==> src/rtl/seq_mult_pkg.sv <==
// Shared definitions for the sequential shift-add multiplier: the FSM
// state encoding and the default operand width.
package seq_mult_pkg;

  localparam int DEFAULT_WIDTH = 8;

  typedef enum logic [1:0] {
    IDLE = 2'd0,
    RUN  = 2'd1,
    FIX  = 2'd2,
    DONE = 2'd3
  } state_t;

endpackage

==> src/rtl/seq_mult_ctrl.sv <==
// Control FSM for seq_mult. It sequences IDLE -> RUN -> FIX -> DONE and
// hands the datapath one-hot strobes for operand capture, shift-add
// iterations and the sign fix-up. The datapath reports when the
// iteration is finished through run_last.
module seq_mult_ctrl
  import seq_mult_pkg::*;
(
  input  logic clk,
  input  logic reset,
  input  logic start,
  input  logic run_last,
  output logic busy,
  output logic done,
  output logic accept,
  output logic run_en,
  output logic fix_en
);

  state_t state;
  state_t state_nxt;

  // State register; reset wins over everything, including a pending start.
  always_ff @(posedge clk) begin
    if (reset) begin
      state <= IDLE;
    end else begin
      state <= state_nxt;
    end
  end

  // Next-state logic; start is only looked at in IDLE, so requests made
  // while busy or in DONE are dropped rather than queued.
  always_comb begin
    state_nxt = state;
    case (state)
      IDLE:    if (start) state_nxt = RUN;
      RUN:     if (run_last) state_nxt = FIX;
      FIX:     state_nxt = DONE;
      DONE:    state_nxt = IDLE;
      default: state_nxt = IDLE;
    endcase
  end

  // Output decode; all strobes are pure functions of the current state.
  always_comb begin
    busy   = (state == RUN) || (state == FIX);
    done   = (state == DONE);
    accept = (state == IDLE) && start;
    run_en = (state == RUN);
    fix_en = (state == FIX);
  end

endmodule

==> src/rtl/seq_mult.sv <==
// Sequential shift-add multiplier, unsigned or two's complement per
// operation. Operands are reduced to magnitudes on capture, multiplied
// one bit per RUN cycle, and the product is negated in FIX when the
// operand signs differ.
//
// Build option: define SEQ_MULT_EARLY_EXIT_EN to end RUN as soon as the
// remaining multiplier bits are all zero; otherwise RUN always lasts
// WIDTH cycles.
module seq_mult
  import seq_mult_pkg::*;
#(
  parameter int WIDTH = DEFAULT_WIDTH
) (
  input  logic               clk,
  input  logic               reset,
  input  logic               start,
  input  logic               signed_mode,
  input  logic [WIDTH-1:0]   in_A,
  input  logic [WIDTH-1:0]   in_B,
  output logic               busy,
  output logic               done,
  output logic [2*WIDTH-1:0] pp
);

  localparam int PW    = 2 * WIDTH;
  localparam int CNT_W = $clog2(WIDTH + 1);

  logic [PW-1:0]    acc;
  logic [PW-1:0]    lsr;
  logic [WIDTH-1:0] rsr;
  logic [CNT_W-1:0] cnt;
  logic             sign;

  logic accept;
  logic run_en;
  logic fix_en;
  logic run_last;

  // Magnitude of an operand as an unsigned WIDTH-bit value. The most
  // negative input maps to 2^(WIDTH-1), which still fits unsigned.
  function automatic logic [WIDTH-1:0] magnitude(input logic [WIDTH-1:0] v,
                                                 input logic             is_signed);
    if (is_signed && v[WIDTH-1]) begin
      return ~v + WIDTH'(1);
    end
    return v;
  endfunction

  // Conditional two's-complement negation of a full-width product.
  function automatic logic [PW-1:0] apply_sign(input logic [PW-1:0] v,
                                               input logic          neg);
    if (neg) begin
      return ~v + PW'(1);
    end
    return v;
  endfunction

`ifdef SEQ_MULT_EARLY_EXIT_EN
  // Finish when the multiplier bits still to be shifted in are all zero.
  assign run_last = (rsr[WIDTH-1:1] == '0);
`else
  // Finish on the last of WIDTH iterations.
  assign run_last = (cnt == CNT_W'(WIDTH - 1));
`endif

  seq_mult_ctrl u_ctrl (
    .clk      (clk),
    .reset    (reset),
    .start    (start),
    .run_last (run_last),
    .busy     (busy),
    .done     (done),
    .accept   (accept),
    .run_en   (run_en),
    .fix_en   (fix_en)
  );

  // Shift registers: load magnitudes on capture, shift once per RUN cycle.
  always_ff @(posedge clk) begin
    if (accept) begin
      lsr <= {{WIDTH{1'b0}}, magnitude(in_A, signed_mode)};
      rsr <= magnitude(in_B, signed_mode);
    end else if (run_en) begin
      lsr <= lsr << 1;
      rsr <= rsr >> 1;
    end
  end

  // Accumulator, iteration counter, sign and result register.
  always_ff @(posedge clk) begin
    if (reset) begin
      acc  <= '0;
      cnt  <= '0;
      sign <= 1'b0;
      pp   <= '0;
    end else if (accept) begin
      acc  <= '0;
      cnt  <= '0;
      sign <= signed_mode & (in_A[WIDTH-1] ^ in_B[WIDTH-1]);
    end else if (run_en) begin
      if (rsr[0]) begin
        acc <= acc + lsr;
      end
      cnt <= cnt + CNT_W'(1);
    end else if (fix_en) begin
      acc <= apply_sign(acc, sign);
      pp  <= apply_sign(acc, sign);
    end
  end

endmodule

==> config.mk <==
export PLATFORM = ihp-sg13g2
export DESIGN_NAME = seq_mult
export DESIGN_NICKNAME = d
export VERILOG_FILES = /design/src/rtl/seq_mult_pkg.sv /design/src/rtl/seq_mult_ctrl.sv /design/src/rtl/seq_mult.sv
export SDC_FILE = /design/constraint.sdc
export NUM_CORES = 1
export LEC_CHECK = 0
export BUFFER_PORTS_ARGS = -buffer_cell sg13g2_buf_2
export CAP_MARGIN = 10
export CORE_UTILIZATION = 48
export CTS_BUF_LIST = sg13g2_buf_8
export DETAILED_ROUTE_END_ITERATION = 7
export PLACE_DENSITY = 0.67
export SYNTH_ARGS = -nofsm -noshare
export SYNTH_HDL_FRONTEND = slang
export SYNTH_HIERARCHICAL = 1
export SYNTH_SLANG_ARGS = --single-unit
==> constraint.sdc <==
create_clock -name clk -period 1.91 [get_ports clk]
set_input_delay 0.382 -clock clk [delete_from_list [all_inputs] [get_ports clk]]
set_output_delay 0.382 -clock clk [all_outputs]
set_load 0.05 [all_outputs]
==> ihp-sg13g2_excerpts/config.mk <==
# Excerpt of ihp-sg13g2/config.mk
# The design's config.mk overrides what is set with ?=.
export DONT_USE_CELLS += \
sg13g2_lgcp_1 \
sg13g2_sighold \
sg13g2_slgcp_1 \
sg13g2_dfrbp_2
export CORE_MARGIN ?= 17.5
export PLACE_DENSITY ?= 0.65
export MIN_ROUTING_LAYER    ?= Metal2
export MAX_ROUTING_LAYER    ?= Metal5
==> ihp-sg13g2_excerpts/tech.lef <==
# Excerpt of ihp-sg13g2/lef/sg13g2_tech.lef
LAYER Metal1
  TYPE ROUTING ;
  DIRECTION HORIZONTAL ;
  PITCH 0.42 ;
  WIDTH 0.16 ;
END Metal1
LAYER Metal2
  TYPE ROUTING ;
  DIRECTION VERTICAL ;
  PITCH 0.48 ;
  WIDTH 0.20 ;
END Metal2
LAYER Metal3
  TYPE ROUTING ;
  DIRECTION HORIZONTAL ;
  PITCH 0.42 ;
  WIDTH 0.20 ;
END Metal3
LAYER Metal4
  TYPE ROUTING ;
  DIRECTION VERTICAL ;
  PITCH 0.48 ;
  WIDTH 0.20 ;
END Metal4
LAYER Metal5
  TYPE ROUTING ;
  DIRECTION HORIZONTAL ;
  PITCH 0.42 ;
  WIDTH 0.20 ;
END Metal5
# Excerpt of ihp-sg13g2/lef/sg13g2_stdcell.lef
SITE CoreSite
  CLASS CORE ;
  SIZE 0.48 BY 3.78 ;
END CoreSite
==> ihp-sg13g2_excerpts/setRC.tcl <==
# Excerpt of ihp-sg13g2/setRC.tcl
# Resistance in kohm and capacitance in pF, per um of wire. Final timing uses extracted values instead.
set_layer_rc -layer Metal2 -resistance 2.53519E-03 -capacitance 1.69121E-04
set_layer_rc -layer Metal3 -resistance 1.54329E-03 -capacitance 1.82832E-04
set_layer_rc -layer Metal4 -resistance 6.31424E-04 -capacitance 1.66454E-04
set_layer_rc -layer Metal5 -resistance 6.84051E-04 -capacitance 8.57431E-05
set_wire_rc -signal -resistance 2.07259E-03 -capacitance 1.73072E-04
set_wire_rc -clock -resistance 2.48603E-03 -capacitance 1.44812E-04
==> ihp-sg13g2_excerpts/cells.lib <==
/* Excerpt of the cell library that the flow read, with its values unchanged. It holds, for a
   selection of cell families, the type with the most total area after synthesis of run 1. Some
   cells of the worst setup path after synthesis of run 1 are included. Some of that path's arcs
   have their delay table, with only the index points near the path's slews and loads. Where several
   tables fit an arc's edges, the slowest sets its delay; tables that set no delay on this path are
   left out. Everything else is left out. */
/* ihp-sg13g2/lib/sg13g2_stdcell_typ_1p20V_25C.lib */
library (sg13g2_stdcell_typ_1p20V_25C) {
  delay_model : table_lookup;
  capacitive_load_unit (1,pf);
  leakage_power_unit : "1pW";
  time_unit : "1ns";
  voltage_unit : "1V";
  nom_temperature : 25;
  nom_voltage : 1.2;
  operating_conditions (sg13g2_stdcell_typ_1p20V_25C) {
    process : 1;
    temperature : 25;
    voltage : 1.2;
  }
  lu_table_template (TIMING_DELAY_7x7ds1) {
    variable_1 : input_net_transition;
    variable_2 : total_output_net_capacitance;
  }
  cell (sg13g2_a21oi_1) {
    area : 9.072;
    cell_leakage_power : 114.477;
    pin (Y) {
      direction : "output";
      function : "!((A1*A2)+B1)";
      max_capacitance : 0.3;
    }
    pin (A1) {
      direction : "input";
      capacitance : 0.00301392;
      rise_capacitance : 0.00298592;
      fall_capacitance : 0.00304192;
    }
    pin (A2) {
      direction : "input";
      capacitance : 0.00304949;
      rise_capacitance : 0.00309582;
      fall_capacitance : 0.00300316;
    }
    pin (B1) {
      direction : "input";
      capacitance : 0.00287829;
      rise_capacitance : 0.0029488;
      fall_capacitance : 0.00280779;
    }
  }
  cell (sg13g2_a22oi_1) {
    area : 10.8486;
    pin (Y) {
      direction : "output";
      function : "!((A1*A2)+(B1*B2))";
      max_capacitance : 0.3;
      timing () {
        related_pin : "A1";
        timing_sense : negative_unate;
        timing_type : combinational;
        when : "(A2 * B1)";
        cell_fall (TIMING_DELAY_7x7ds1) {
          index_1 ("0.0186, 0.0966");
          index_2 ("0.001, 0.0234, 0.039");
          values ( \
            "0.0444888, 0.13967, 0.203851", \
            "0.0760862, 0.181709, 0.246306" \
          );
        }
      }
      timing () {
        related_pin : "B1";
        timing_sense : negative_unate;
        timing_type : combinational;
        when : "(A1 * !A2)";
        cell_rise (TIMING_DELAY_7x7ds1) {
          index_1 ("0.0186, 0.0966");
          index_2 ("0.001, 0.0234");
          values ( \
            "0.0570122, 0.189285", \
            "0.0875936, 0.225227" \
          );
        }
      }
    }
    pin (A1) {
      direction : "input";
      capacitance : 0.00310361;
      rise_capacitance : 0.00308057;
      fall_capacitance : 0.00312665;
    }
    pin (A2) {
      direction : "input";
      capacitance : 0.00309569;
      rise_capacitance : 0.00314706;
      fall_capacitance : 0.00304433;
    }
    pin (B1) {
      direction : "input";
      capacitance : 0.00303787;
      rise_capacitance : 0.00317505;
      fall_capacitance : 0.0029007;
    }
    pin (B2) {
      direction : "input";
      capacitance : 0.00301539;
      rise_capacitance : 0.00307879;
      fall_capacitance : 0.002952;
    }
  }
  cell (sg13g2_buf_2) {
    area : 9.072;
    pin (X) {
      direction : "output";
      function : "A";
      max_capacitance : 0.6;
      timing () {
        related_pin : "A";
        timing_sense : positive_unate;
        timing_type : combinational;
        cell_rise (TIMING_DELAY_7x7ds1) {
          index_1 ("0.0966, 0.174");
          index_2 ("0.001, 0.0468");
          values ( \
            "0.0935084, 0.164723", \
            "0.117733, 0.190429" \
          );
        }
      }
    }
    pin (A) {
      direction : "input";
      capacitance : 0.00261926;
      rise_capacitance : 0.002663;
      fall_capacitance : 0.00257552;
    }
  }
  cell (sg13g2_dfrbpq_1) {
    area : 48.9888;
    cell_leakage_power : 510.516;
    pin (Q) {
      direction : "output";
      function : "IQ";
      max_capacitance : 0.3;
      timing () {
        related_pin : "CLK";
        timing_sense : non_unate;
        timing_type : rising_edge;
        cell_rise (TIMING_DELAY_7x7ds1) {
          index_1 ("0.0186, 0.0966, 0.174");
          index_2 ("0.001, 0.0234");
          values ( \
            "0.156312, 0.221556", \
            "0.193883, 0.259702", \
            "0.219552, 0.28525" \
          );
        }
      }
    }
    pin (CLK) {
      direction : "input";
      capacitance : 0.00276968;
      rise_capacitance : 0.00296935;
      fall_capacitance : 0.00253673;
    }
    pin (D) {
      direction : "input";
      capacitance : 0.00141962;
      rise_capacitance : 0.00140953;
      fall_capacitance : 0.00142972;
    }
    pin (RESET_B) {
      direction : "input";
      capacitance : 0.00508666;
      rise_capacitance : 0.00509659;
      fall_capacitance : 0.00507838;
    }
    ff (IQ,IQN) {
      clear : "RESET_B'";
      clocked_on : "CLK";
      next_state : "D";
    }
  }
  cell (sg13g2_nor2_1) {
    area : 7.2576;
    cell_leakage_power : 82.9235;
    pin (Y) {
      direction : "output";
      function : "!(A+B)";
      max_capacitance : 0.3;
    }
    pin (A) {
      direction : "input";
      capacitance : 0.00304068;
      rise_capacitance : 0.00301218;
      fall_capacitance : 0.00306918;
    }
    pin (B) {
      direction : "input";
      capacitance : 0.00291906;
      rise_capacitance : 0.00299277;
      fall_capacitance : 0.00284534;
    }
  }
  cell (sg13g2_nor2_2) {
    area : 10.8864;
    pin (Y) {
      direction : "output";
      function : "!(A+B)";
      max_capacitance : 0.3;
      timing () {
        related_pin : "B";
        timing_sense : negative_unate;
        timing_type : combinational;
        cell_fall (TIMING_DELAY_7x7ds1) {
          index_1 ("0.0186, 0.0966");
          index_2 ("0.001, 0.0234");
          values ( \
            "0.0197571, 0.0476104", \
            "0.0386333, 0.0870498" \
          );
        }
      }
    }
    pin (A) {
      direction : "input";
      capacitance : 0.00580332;
      rise_capacitance : 0.0057576;
      fall_capacitance : 0.00584904;
    }
    pin (B) {
      direction : "input";
      capacitance : 0.00560432;
      rise_capacitance : 0.00575112;
      fall_capacitance : 0.00545751;
    }
  }
  cell (sg13g2_o21ai_1) {
    area : 9.072;
    pin (Y) {
      direction : "output";
      function : "!((A1+A2)*B1)";
      max_capacitance : 0.3;
      timing () {
        related_pin : "A2";
        timing_sense : negative_unate;
        timing_type : combinational;
        cell_rise (TIMING_DELAY_7x7ds1) {
          index_1 ("0.0186, 0.0966");
          index_2 ("0.001, 0.0234, 0.039");
          values ( \
            "0.0584838, 0.216364, 0.323736", \
            "0.0878974, 0.251992, 0.359716" \
          );
        }
      }
    }
    pin (A1) {
      direction : "input";
      capacitance : 0.00337155;
      rise_capacitance : 0.00346418;
      fall_capacitance : 0.00327892;
    }
    pin (A2) {
      direction : "input";
      capacitance : 0.0033406;
      rise_capacitance : 0.00352754;
      fall_capacitance : 0.00315366;
    }
    pin (B1) {
      direction : "input";
      capacitance : 0.00320963;
      rise_capacitance : 0.00329962;
      fall_capacitance : 0.00311964;
    }
  }
  cell (sg13g2_xor2_1) {
    area : 14.5152;
    pin (X) {
      direction : "output";
      function : "(A^B)";
      max_capacitance : 0.3;
      timing () {
        related_pin : "B";
        timing_sense : non_unate;
        timing_type : combinational;
        cell_fall (TIMING_DELAY_7x7ds1) {
          index_1 ("0.0966, 0.174, 0.3294");
          index_2 ("0.001, 0.0234");
          values ( \
            "0.0684126, 0.17613", \
            "0.0867431, 0.213214", \
            "0.112062, 0.271723" \
          );
        }
      }
    }
    pin (A) {
      direction : "input";
      capacitance : 0.00574527;
      rise_capacitance : 0.00581365;
      fall_capacitance : 0.00567688;
    }
    pin (B) {
      direction : "input";
      capacitance : 0.00513561;
      rise_capacitance : 0.00521677;
      fall_capacitance : 0.00505445;
    }
  }
}
# --- Cells and area after synthesis of run 1, for the excerpt's cell types ---
synth_cells_by_type:
  columns: ["lib_cell", "count", "area_um2"]
  rows:
  - ["dfrbpq_1", 63, 3086.3]
  - ["nor2_1", 78, 566.1]
  - ["a21oi_1", 55, 499.0]
  - ["xor2_1", 22, 319.3]
  - ["o21ai_1", 31, 281.2]
  - ["a22oi_1", 8, 86.8]
  - ["buf_2", 8, 72.6]
  - ["nor2_2", 2, 21.8]
  - ["types not in the excerpt (25)", 260, 2687.1]
  - ["total", 527, 7620.2]

# --- Slew, load and delay along the worst setup path after synthesis of run 1 ---
# OpenSTA, ideal clock, no wires.
synth_launch:
  path_type: "register to register"
  launch_clk_at_ns: 0.0000
synth_path_arcs:
  columns: ["lib_cell", "arc", "edges", "input_transition_ns", "fanout", "load_pF", "cell_delay_ns", "out_arrival_ns"]
  rows:
  - ["dfrbpq_1", "CLK->Q", "rise->rise", 0.0000, 1, 0.0087, 0.1698, 0.1698]
  - ["buf_8", "A->X", "rise->rise", 0.0467, 6, 0.0268, 0.0797, 0.2494]
  - ["a22oi_1", "A1->Y", "rise->fall", 0.0281, 2, 0.0060, 0.0698, 0.3193]
  - ["o21ai_1", "A2->Y", "fall->rise", 0.0664, 4, 0.0146, 0.1747, 0.4940]
  - ["a21oi_2", "A1->Y", "rise->fall", 0.1806, 2, 0.0054, 0.0946, 0.5886]
  - ["a221oi_1", "A2->Y", "fall->rise", 0.0629, 1, 0.0027, 0.1507, 0.7392]
  - ["buf_2", "A->X", "rise->rise", 0.1037, 5, 0.0188, 0.1234, 0.8626]
  - ["o21ai_1", "A1->Y", "rise->fall", 0.0522, 3, 0.0092, 0.0938, 0.9564]
  - ["a221oi_1", "A2->Y", "fall->rise", 0.0751, 2, 0.0082, 0.2051, 1.1615]
  - ["xor2_1", "B->X", "rise->fall", 0.1739, 1, 0.0029, 0.0975, 1.2590]
  - ["a22oi_1", "B1->Y", "fall->rise", 0.0653, 1, 0.0052, 0.1008, 1.3598]
  - ["xor2_1", "B->X", "rise->rise", 0.0893, 1, 0.0058, 0.1309, 1.4907]
  - ["nor2_2", "B->Y", "rise->fall", 0.0786, 1, 0.0014, 0.0351, 1.5258]
synth_path_end:
  t_arrival_ns: 1.5258
  required_ns: 1.7867
  setup_slack_ns: 0.2609

==> results.toml, run 1 <==
[run_status]
violations = "max-fanout violations"
status = "finished, violations left"

[die]
die_h_um = 161
taps = 0
fp.dieW_um = 161
die-area_um2 = 25920
coreArea_um2 = 15150
ios = 38
rows = 32
start_util_pct = 50.29

[yosys]
ys_warn_count = 4
ys_ff_latch = 63
ys_types = 33
synth_xor_area_share_pct = 10.48
synth_flop_cell = "dfrbpq_1"
syn_area_per_cell_um2 = 14.46
synth_comb_area_leader = "simple AND/OR/NAND/NOR gates"
synth_top_area_share_pct = 40.50
yosys.area_share.simple_pct = 23.41
ys_top_cells_by_area = "dfrbpq_1, nor2_1, a21oi_1"
synth-compound-area-share_pct = 15.52
muxShareOfSynthArea_pct = 3.810
yosysSeqAreaShare_pct = 40.50
syn_inst = 527
synth_largest_area_cell = "dfrbpq_1"
netlist_area_um2 = 7620

[timing]
hold_viol = 0
fin_ws_ps = 78.32
worst_pin_slew_ps = 335.3
skew_ps = 8.371
fmax_mhz = 545.9
period_needed_ps = 1832
setup_viol = 0
fin_crit_sh_pct = 95.90
drv_slew = 0
grt_setup_unrepaired = "true"
drv_fanout = 1
slew_headroom_pct = 86.63

[final_layout]
finalNetCount = 684
antenna-diode-count = 0
multi_input_area_um2 = 4062
ff_latch_area_um2 = 3088
mostFrequentLayoutCell = "nor2_1"
fillers = 866
drive_gt1_share_pct = 11.16
final_cell_mix = "nor2_1, tiehi, dfrbpq_1, buf_1, a21oi_1"
stdcell_area_um2 = 8920
syn2layout_area_growth_pct = 17.05

[critical_path]
worst-setup-path-type = "flop to flop"
reg2reg_from = "lsr[1]"
cp-startpoint = "lsr[1]"
crit_path_start_kind = "flop"
worst_ep_arrival_time_ps = 1920
crit_fanout = 6
cpMaxStageDelayCell = "o21ai_1"
slowest_delay_ps = 210
cp_data_required_time_ps = 1990
cpMostUsedCell = "o21ai_1"
crit_path_end_kind = "flop"
crit_chain = "a22oi_1 > o21ai_1 > a21oi_2 > a221oi_1 > buf_2 > buf_2 > a21oi_2 > o21ai_1 > a21o_1 > o21ai_1 > mux2_1 > nor4_2"

[routing]
drc = 0
dr_wl_metal4_um = 486
drt-metal2-wl_um = 7042
avgRoutedWirePerCell_um = 20.79
via_count = 3752
dr.pass1.iters = 4
via_per_inst = 5.659
dr_wl_metal3_um = 6256
drtAntennaViolNets = 0
first_iter_violations = 197
wl_um = 13790

[grt]
grt_first_pass_wirelength_um = 22590
grt_pass1_vias = 3862
grt_max_degree = 17
overflow = 0
grtUsageTotal_pct = 7.466
antenna_found_initial = 0

[cts]
cts_tree = "built"
cts_root_buffer = "buf_8"
cts_buffers = 17
clk_pin_slew_ps = 30
cts_num_sinks = 63
clock_path_buffers = 2
h-tree-depth = 4
insertion_delay_ps = 230
hold_buffers = 0

[placement]
dpl_worst_slack_ps = 47.62
port-buffer-count = 37
place_area_um2 = 8359
place_congestion = 0.5079
dp_hpwl_um = 10420

[power_and_ir_drop]
p_total_uw = 3405
cellPowerDensity_nw_per_um2 = 381.7
leakagePower_uw = 0.4245
vdd_ir_drop_max_v = 0.01183

[hold_path]
worstHoldPathType = "flop to flop"
hp-start = "rsr[7]"

[run]
maxCapViolations = 0
-- state kept, by name, summed over array words and instances, names as in the netlist --
register and count:
sign 1, lsr 16, rsr 8, acc 16, cnt 4, pp 16, u_ctrl/state 2
-- routing by layer --
| metal | vias up | global-route usage (%) | part of all wire, % |
|---|---|---|---|
| Metal1 | 2027 | - | - |
| Metal3 | 76 | 12.48 | 45 |
| Metal4 | 0 | 0 | 3.5 |
| Metal5 | - | 0 | 0 |
| Metal2 | 1649 | 17.99 | 51 |
-- worst max-delay path, delay by kind of cell, from the launching register on --
family	cells	cell delay [ps]
muxes	1	140
and+or+nand+nor	1	110
AOI/OAI and AO/OA	8	1010
DFF	1	200
buffers and inverters	2	220
-- per-stage QoR --
step | setup TNS, ps | std cells | hold WS [ps] | util (%)
finish | 0 | 663 | 286.0 | 58.86
detailed placement | 0 | 626 | 284.1 | 55.16
floorplan | 0 | 588 | 266.0 | -
CTS | 0 | 644 | 292.0 | 57.84
global route | -273.1 | 663 | 307.5 | 58.86
global placement | 0 | 626 | 281.8 | 55.16
-- Yosys cell counts, types with 10 or more instances --
cell type and instances:
nor2_1 78, dfrbpq_1 63, a21oi_1 55, nand2_1 52, buf_1 34, xnor2_1 33, o21ai_1 31, xor2_1 22
inv_1 18, a221oi_1 16, mux2_1 16, nand3_1 15, nor3_1 11, and2_1 10
-- where the power goes --
group	internal [uW]	switching, uW
clock network	647	378
registers	1890	61.6
logic	188	242
-- cells by family after synthesis --
kind of cell,after synthesis
xor+xnor,55
simple gates,213
other cells,2
mux,16
compound gates,116
flops,63
buf+inv,62
-- final cells by class --
class | count | share of cell area (%)
clock buffer | 17 | 4.496
timing repair buffer | 101 | 9.032
multi-input combinational | 400 | 45.55
inverter | 18 | 1.119
tie | 63 | 5.126
clock inverter | 1 | 0.06103
sequential | 63 | 34.62
-- worst paths after layout --
| kind | depth (start not counted) | to | slack [ps] |
|---|---|---|---|
| hold reg to reg | 2 | rsr[7] | 290 |
| setup / recovery | 12 | acc[9] | 80 |
| setup reg to reg | 12 | acc[9] | 80 |
| hold / removal | 2 | rsr[7] | 290 |
-- what timing repair did --
action / 4_1_cts / 5_1_grt
gates resized for setup: 0 / 7
endpoints found under the setup margin: 0 / 9
setup buffers: 0 / 19
Note: power is estimated with default switching activity, not from simulation.
==> run 2: changes to the inputs <==
ABC_AREA = 1   (was not set)
PLACE_DENSITY = 0.68   (was 0.67)
REMOVE_ABC_BUFFERS = 1   (was not set)
==> results.toml, run 2 <==
[run_status]
status = "finished, violations left"
violations = "max-fanout violations, negative setup slack"

[cts]
cts_tree = "built"
cts_root_buffer = "buf_8"
clk_pin_slew_ps = 30
clock_path_buffers = 2
hold_buffers = 0
h-tree-depth = 4
cts_buffers = 17
cts_num_sinks = 63
insertion_delay_ps = 220

[routing]
drt-metal2-wl_um = 7633
drc = 0
dr_wl_metal3_um = 5612
via_per_inst = 5.406
via_count = 3822
drtAntennaViolNets = 0
wl_um = 13860
dr_wl_metal4_um = 604
dr.pass1.iters = 4
first_iter_violations = 287
avgRoutedWirePerCell_um = 19.61

[yosys]
synth_largest_area_cell = "dfrbpq_1"
ys_types = 29
ys_top_cells_by_area = "dfrbpq_1, o21ai_1, a21oi_1"
ys_ff_latch = 63
syn_area_per_cell_um2 = 13.43
yosysSeqAreaShare_pct = 42.55
synth_common_cells = "o21ai_1, inv_1, nand2_1"
netlist_area_um2 = 7254
syn_inst = 540
synth_top_area_share_pct = 42.55
synth_flop_cell = "dfrbpq_1"
ys_warn_count = 4
synthMostInstantiatedCell = "o21ai_1"

[hold_path]
hp-start = "rsr[1]"
hold_path_depth = 2
worstHoldPathType = "flop to flop"
hold-path-endpoint = "rsr[1]"

[critical_path]
crit_path_start_kind = "flop"
reg2reg_setup_slack_ps = -90
worstReg2RegEnd = "acc[14]"
r2r_cells = 21
cpMaxStageDelayCell = "dfrbpq_2"
crit_path_end_kind = "flop"
crit_chain = "nand2_2 > o21ai_1 > nand2_2 > nand2_2 > nand2_2 > nand3_1 > buf_1 > nand3_1 > nand2_1 > inv_2 > o21ai_1 > nand3_1 > nand2_2 > nand3_1 > nand2_2 > nand3_1 > nand2_2 > nand3_1 > nand3_1 > nand2_1 > a21oi_2"
cp_data_required_time_ps = 2010
worst-setup-path-type = "flop to flop"
crit_fanout = 4
slowest_delay_ps = 200
reg2reg_from = "acc[0]"
worst_ep_arrival_time_ps = 2100

[grt]
grt_max_degree = 17
grt_first_pass_wirelength_um = 22720
grt_pass1_vias = 3813
overflow = 0
antenna_found_initial = 0
grtUsageTotal_pct = 7.946

[final_layout]
finalNetCount = 728
post-route-util_pct = 59.42
layout.cells.non_filler = 707
stdcell_area_um2 = 8798
drive_gt1_share_pct = 15.70
antenna-diode-count = 0
final_cell_mix = "o21ai_1, inv_1, nand2_1, buf_1, tiehi"
fillers = 861
mostFrequentLayoutCell = "o21ai_1"
ff_latch_area_um2 = 3095
multi_input_area_um2 = 3442
syn2layout_area_growth_pct = 21.29
reg_top3 = "acc x16, lsr x16, pp x16"

[timing]
drv_slew = 0
fin_ws_ps = -91.16
fmax_mhz = 499.7
setup_viol = 5
grt_setup_unrepaired = "true"
skew_ps = 5.163
period_needed_ps = 2001
fin_crit_sh_pct = 104.8
hold_slack_ps = 301.7
drv_fanout = 1
slew_headroom_pct = 91.82
worst_pin_slew_ps = 205.0
hold_viol = 0

[power_and_ir_drop]
p_seq_share_pct = 52.9
p_total_uw = 4040
p_switching_uw = 1036
cellPowerDensity_nw_per_um2 = 459.2
swShare_pct = 25.65
pwr-share-clk_pct = 25.2
intPower_uw = 3003
vdd_ir_drop_max_v = 0.007004
leakagePower_uw = 0.4110
combPwrFrac_pct = 21.8

[placement]
port-buffer-count = 37
dp_cells = 659
dp_hpwl_um = 10730
place_congestion = 0.4816
place_area_um2 = 8132

[die]
coreArea_um2 = 14810
taps = 0
rows = 32
fp.dieW_um = 157.9
die_h_um = 157.9
die-area_um2 = 24940
start_util_pct = 49.00
ios = 38

[run]
maxCapViolations = 0
run 2: changes by cell type in the layout (fill, tap and decap cells not counted), moves of 17 or more:
cell / previous run / this run
inv_1: 18 / 79
o21ai_1: 31 / 84
nor2_1: 77 / 26
nand2_1: 51 / 75
nand2_2: 1 / 18
xor2_1: 22 / 5
run 2: metrics by stage:
| step | setup slack, ps | setup TNS [ps] |
|---|---|---|
| 6_report | -91.16 | -319.0 |
| 5_1_grt | -247.2 | -1142 |
| 4_1_cts | -10.97 | -18.20 |
| 3_5_place_dp | -83.27 | -101.4 |
| 3_3_place_gp | 33.94 | 0 |
| 2_1_floorplan | 16.68 | 0 |
run 2: kinds of logic (layout without fill, tap and decap cells):
family	after synthesis	in the layout	share of synthesized area, %
compound gates	159	159	20.71
simple gates	175	175	20.14
flops	63	63	42.55
xor+xnor	31	31	6.203
buf+inv	110	216	10.21
other cells	2	63	0.2001
run 2: what timing repair did:
action	4_1_cts	5_1_grt
pin swaps	5	13
endpoints found under the setup margin	3	8
setup buffers	27	9
gates resized for setup	5	8
run 2: worst max path at each step:
stage | start | endpoint | slack (ps) | cells past startpoint
after floorplan | start | pp[0] | 20 | 6
after global placement | acc[0] | acc[15] | 30 | 21
after detailed placement | acc[0] | acc[15] | -80 | 21
after CTS | lsr[1] | acc[15] | -10 | 21
after global routing | acc[0] | acc[15] | -250 | 20
final | acc[0] | acc[14] | -90 | 21
run 2: routing by layer:
layer / track usage, % / share of wire (%) / vias up
Metal1: - / - / 2063
Metal2: 20.84 / 55 / 1643
Metal3: 11.74 / 40 / 114
Metal4: 0.2575 / 4.4 / 2
Metal5: 0 / 0.079 / -
run 2: final cells by class:
type	count	share of cell area, %
Clock buffer	17	4.558
Inverter	90	5.939
Timing Repair Buffer	108	9.940
Tie cell	63	5.197
Multi-Input combinational cell	365	39.12
Sequential cell	63	35.18
Clock inverter	1	0.06187
run 2: power groups by stage:
stage / combinational (uW) / clock [uW] / sequential [uW]
after floorplan: 563 / 0 / 2160
after global placement: 795 / 0 / 2150
after detailed placement: 820 / 0 / 2150
after CTS: 855 / 1050 / 2140
after global routing: 1000 / 1090 / 2150
final: 883 / 1020 / 2140
run 2: worst max-delay path: cells and delay by family (launching register included):
kind,cells,cell delay [ps]
AND/OR/NAND/NOR,16,1180
flip-flops,1,200
buffers and inverters,2,130
AO/OA/AOI/OAI,3,370
==> run 3: changes to the inputs <==
SKIP_LAST_GASP = 1   (was not set)
==> results.toml, run 3 (synthesized netlist as in run 2, its figures left out) <==
[critical_path]
worstReg2RegEnd = "acc[14]"
reg2reg_from = "acc[0]"
worst_ep_arrival_time_ps = 2110
r2r_cells = 21
cp_data_required_time_ps = 2010
crit_path_start_kind = "flop"
worst-setup-path-type = "flop to flop"
crit_path_end_kind = "flop"
cp-startpoint = "acc[0]"
reg2reg_setup_slack_ps = -100
crit_end = "acc[14]"
crit_fanout = 4

[routing]
via_count = 3823
dr.pass1.iters = 4
drc = 0
wl_um = 13860
dr_wl_metal4_um = 706
drtAntennaViolNets = 0
drt-metal2-wl_um = 7517
dr_wl_metal3_um = 5637
first_iter_violations = 282
via_per_inst = 5.407
avgRoutedWirePerCell_um = 19.61

[placement]
dpl_worst_slack_ps = -83.27
dp_hpwl_um = 10730
place_congestion = 0.4816
port-buffer-count = 37

[die]
rows = 32
start_util_pct = 49.00
die-area_um2 = 24940
ios = 38
taps = 0
die_h_um = 157.9
fp.dieW_um = 157.9
coreArea_um2 = 14810

[power_and_ir_drop]
p_total_uw = 4039
cellPowerDensity_nw_per_um2 = 459.5
leakagePower_uw = 0.4111
vdd_ir_drop_max_v = 0.006996

[run_status]
violations = "max-fanout violations, negative setup slack"
status = "finished, violations left"

[timing]
drv_slew = 0
fmax_mhz = 497.8
setup_viol = 5
hold_slack_ps = 301.7
skew_ps = 5.999
period_needed_ps = 2009
fin_ws_ps = -98.79
fin_crit_sh_pct = 105.2
grt_setup_unrepaired = "true"
drv_fanout = 1
slew_headroom_pct = 91.82
worst_pin_slew_ps = 205.1
hold_viol = 0

[final_layout]
mostFrequentLayoutCell = "o21ai_1"
reg_top3 = "acc x16, lsr x16, pp x16"
drive_gt1_share_pct = 15.28
post-route-util_pct = 59.38
syn2layout_area_growth_pct = 21.19
final_cell_mix = "o21ai_1, inv_1, nand2_1, buf_1, tiehi"
fillers = 861
antenna-diode-count = 0
finalNetCount = 728

[cts]
cts_tree = "built"
insertion_delay_ps = 220
cts_buffers = 17
h-tree-depth = 4
clk_pin_slew_ps = 30
cts_root_buffer = "buf_8"
clock_path_buffers = 2
cts_num_sinks = 63
hold_buffers = 0

[run]
maxCapViolations = 0

[hold_path]
worstHoldPathType = "flop to flop"

[grt]
grt_pass1_vias = 3813
grtUsageTotal_pct = 7.946
grt_max_degree = 17
overflow = 0
antenna_found_initial = 0
grt_first_pass_wirelength_um = 22720
==> run 3: cell count changes in the layout (fill, tap and decap cells not counted) <==
cell    delta
nor2_2     -1
nor2_1     +1
buf_2      -2
buf_1      +2
==> run 3: per-stage QoR <==
| step | instance area [um^2] | setup TNS, ps | instances |
|---|---|---|---|
| after floorplan | 7479 | 0 | 581 |
| after global placement | 8132 | 0 | 659 |
| after detailed placement | 8132 | -101.4 | 659 |
| after CTS | 8744 | -18.20 | 704 |
| after global routing | 8791 | -1217 | 707 |
| final | 8791 | -330.9 | 707 |
==> run 3: layout make-up <==
cell class                 count  area [um^2]  area share, %
tie                           63        457.2          5.201
clock inverter                 1        5.443        0.06192
inverter                      90        522.5          5.944
multi-input combinational    365         3438          39.11
sequential                    63         3095          35.21
clock buffer                  17        401.0          4.561
timing repair buffer         108        870.9          9.907
==> run 3: what timing repair did <==
item | in CTS | in global routing
resized for setup | 5 | 5
endpoints found under the setup margin | 3 | 8
pin swaps | 5 | 13
setup buffers | 27 | 9
==> run 3: per-layer routing <==
layer	vias to the layer above	global-route usage (%)	part of all wire, %
Metal1	2063	-	-
Metal2	1653	20.84	54
Metal3	107	11.74	41
Metal4	0	0.2575	5.1
Metal5	-	0	0
==> run 3: worst min path at each step <==
stage / from / to / slack, ps / depth (start not counted)
after floorplan: rsr[1] / rsr[1] / 280 / 2
after global placement: rsr[1] / rsr[1] / 290 / 2
after detailed placement: rsr[1] / rsr[1] / 290 / 2
after CTS: rsr[1] / rsr[1] / 300 / 2
after global routing: rsr[2] / rsr[2] / 320 / 2
final: rsr[1] / rsr[1] / 300 / 2
==> run 3: power by group <==
part	internal [uW]	total, uW	switching [uW]
clock	647	1020	374
sequential	2050	2140	91.7
combinational	308	880	572
total	3000	4040	1040
==> run 3: critical path: stages, from the launching register on <==
cell and delay [ps]:
dfrbpq_2 200, nand2_2 50, o21ai_1 150, nand2_2 90
nand2_2 50, nand2_2 60, nand3_1 60, buf_1 90
nand3_1 70, nand2_1 50, inv_2 40, o21ai_1 160
nand3_1 150, nand2_2 60, nand3_1 110, nand2_2 50
nand3_1 120, nand2_2 60, nand3_1 80, nand3_1 50
nand2_1 70, a21oi_2 60
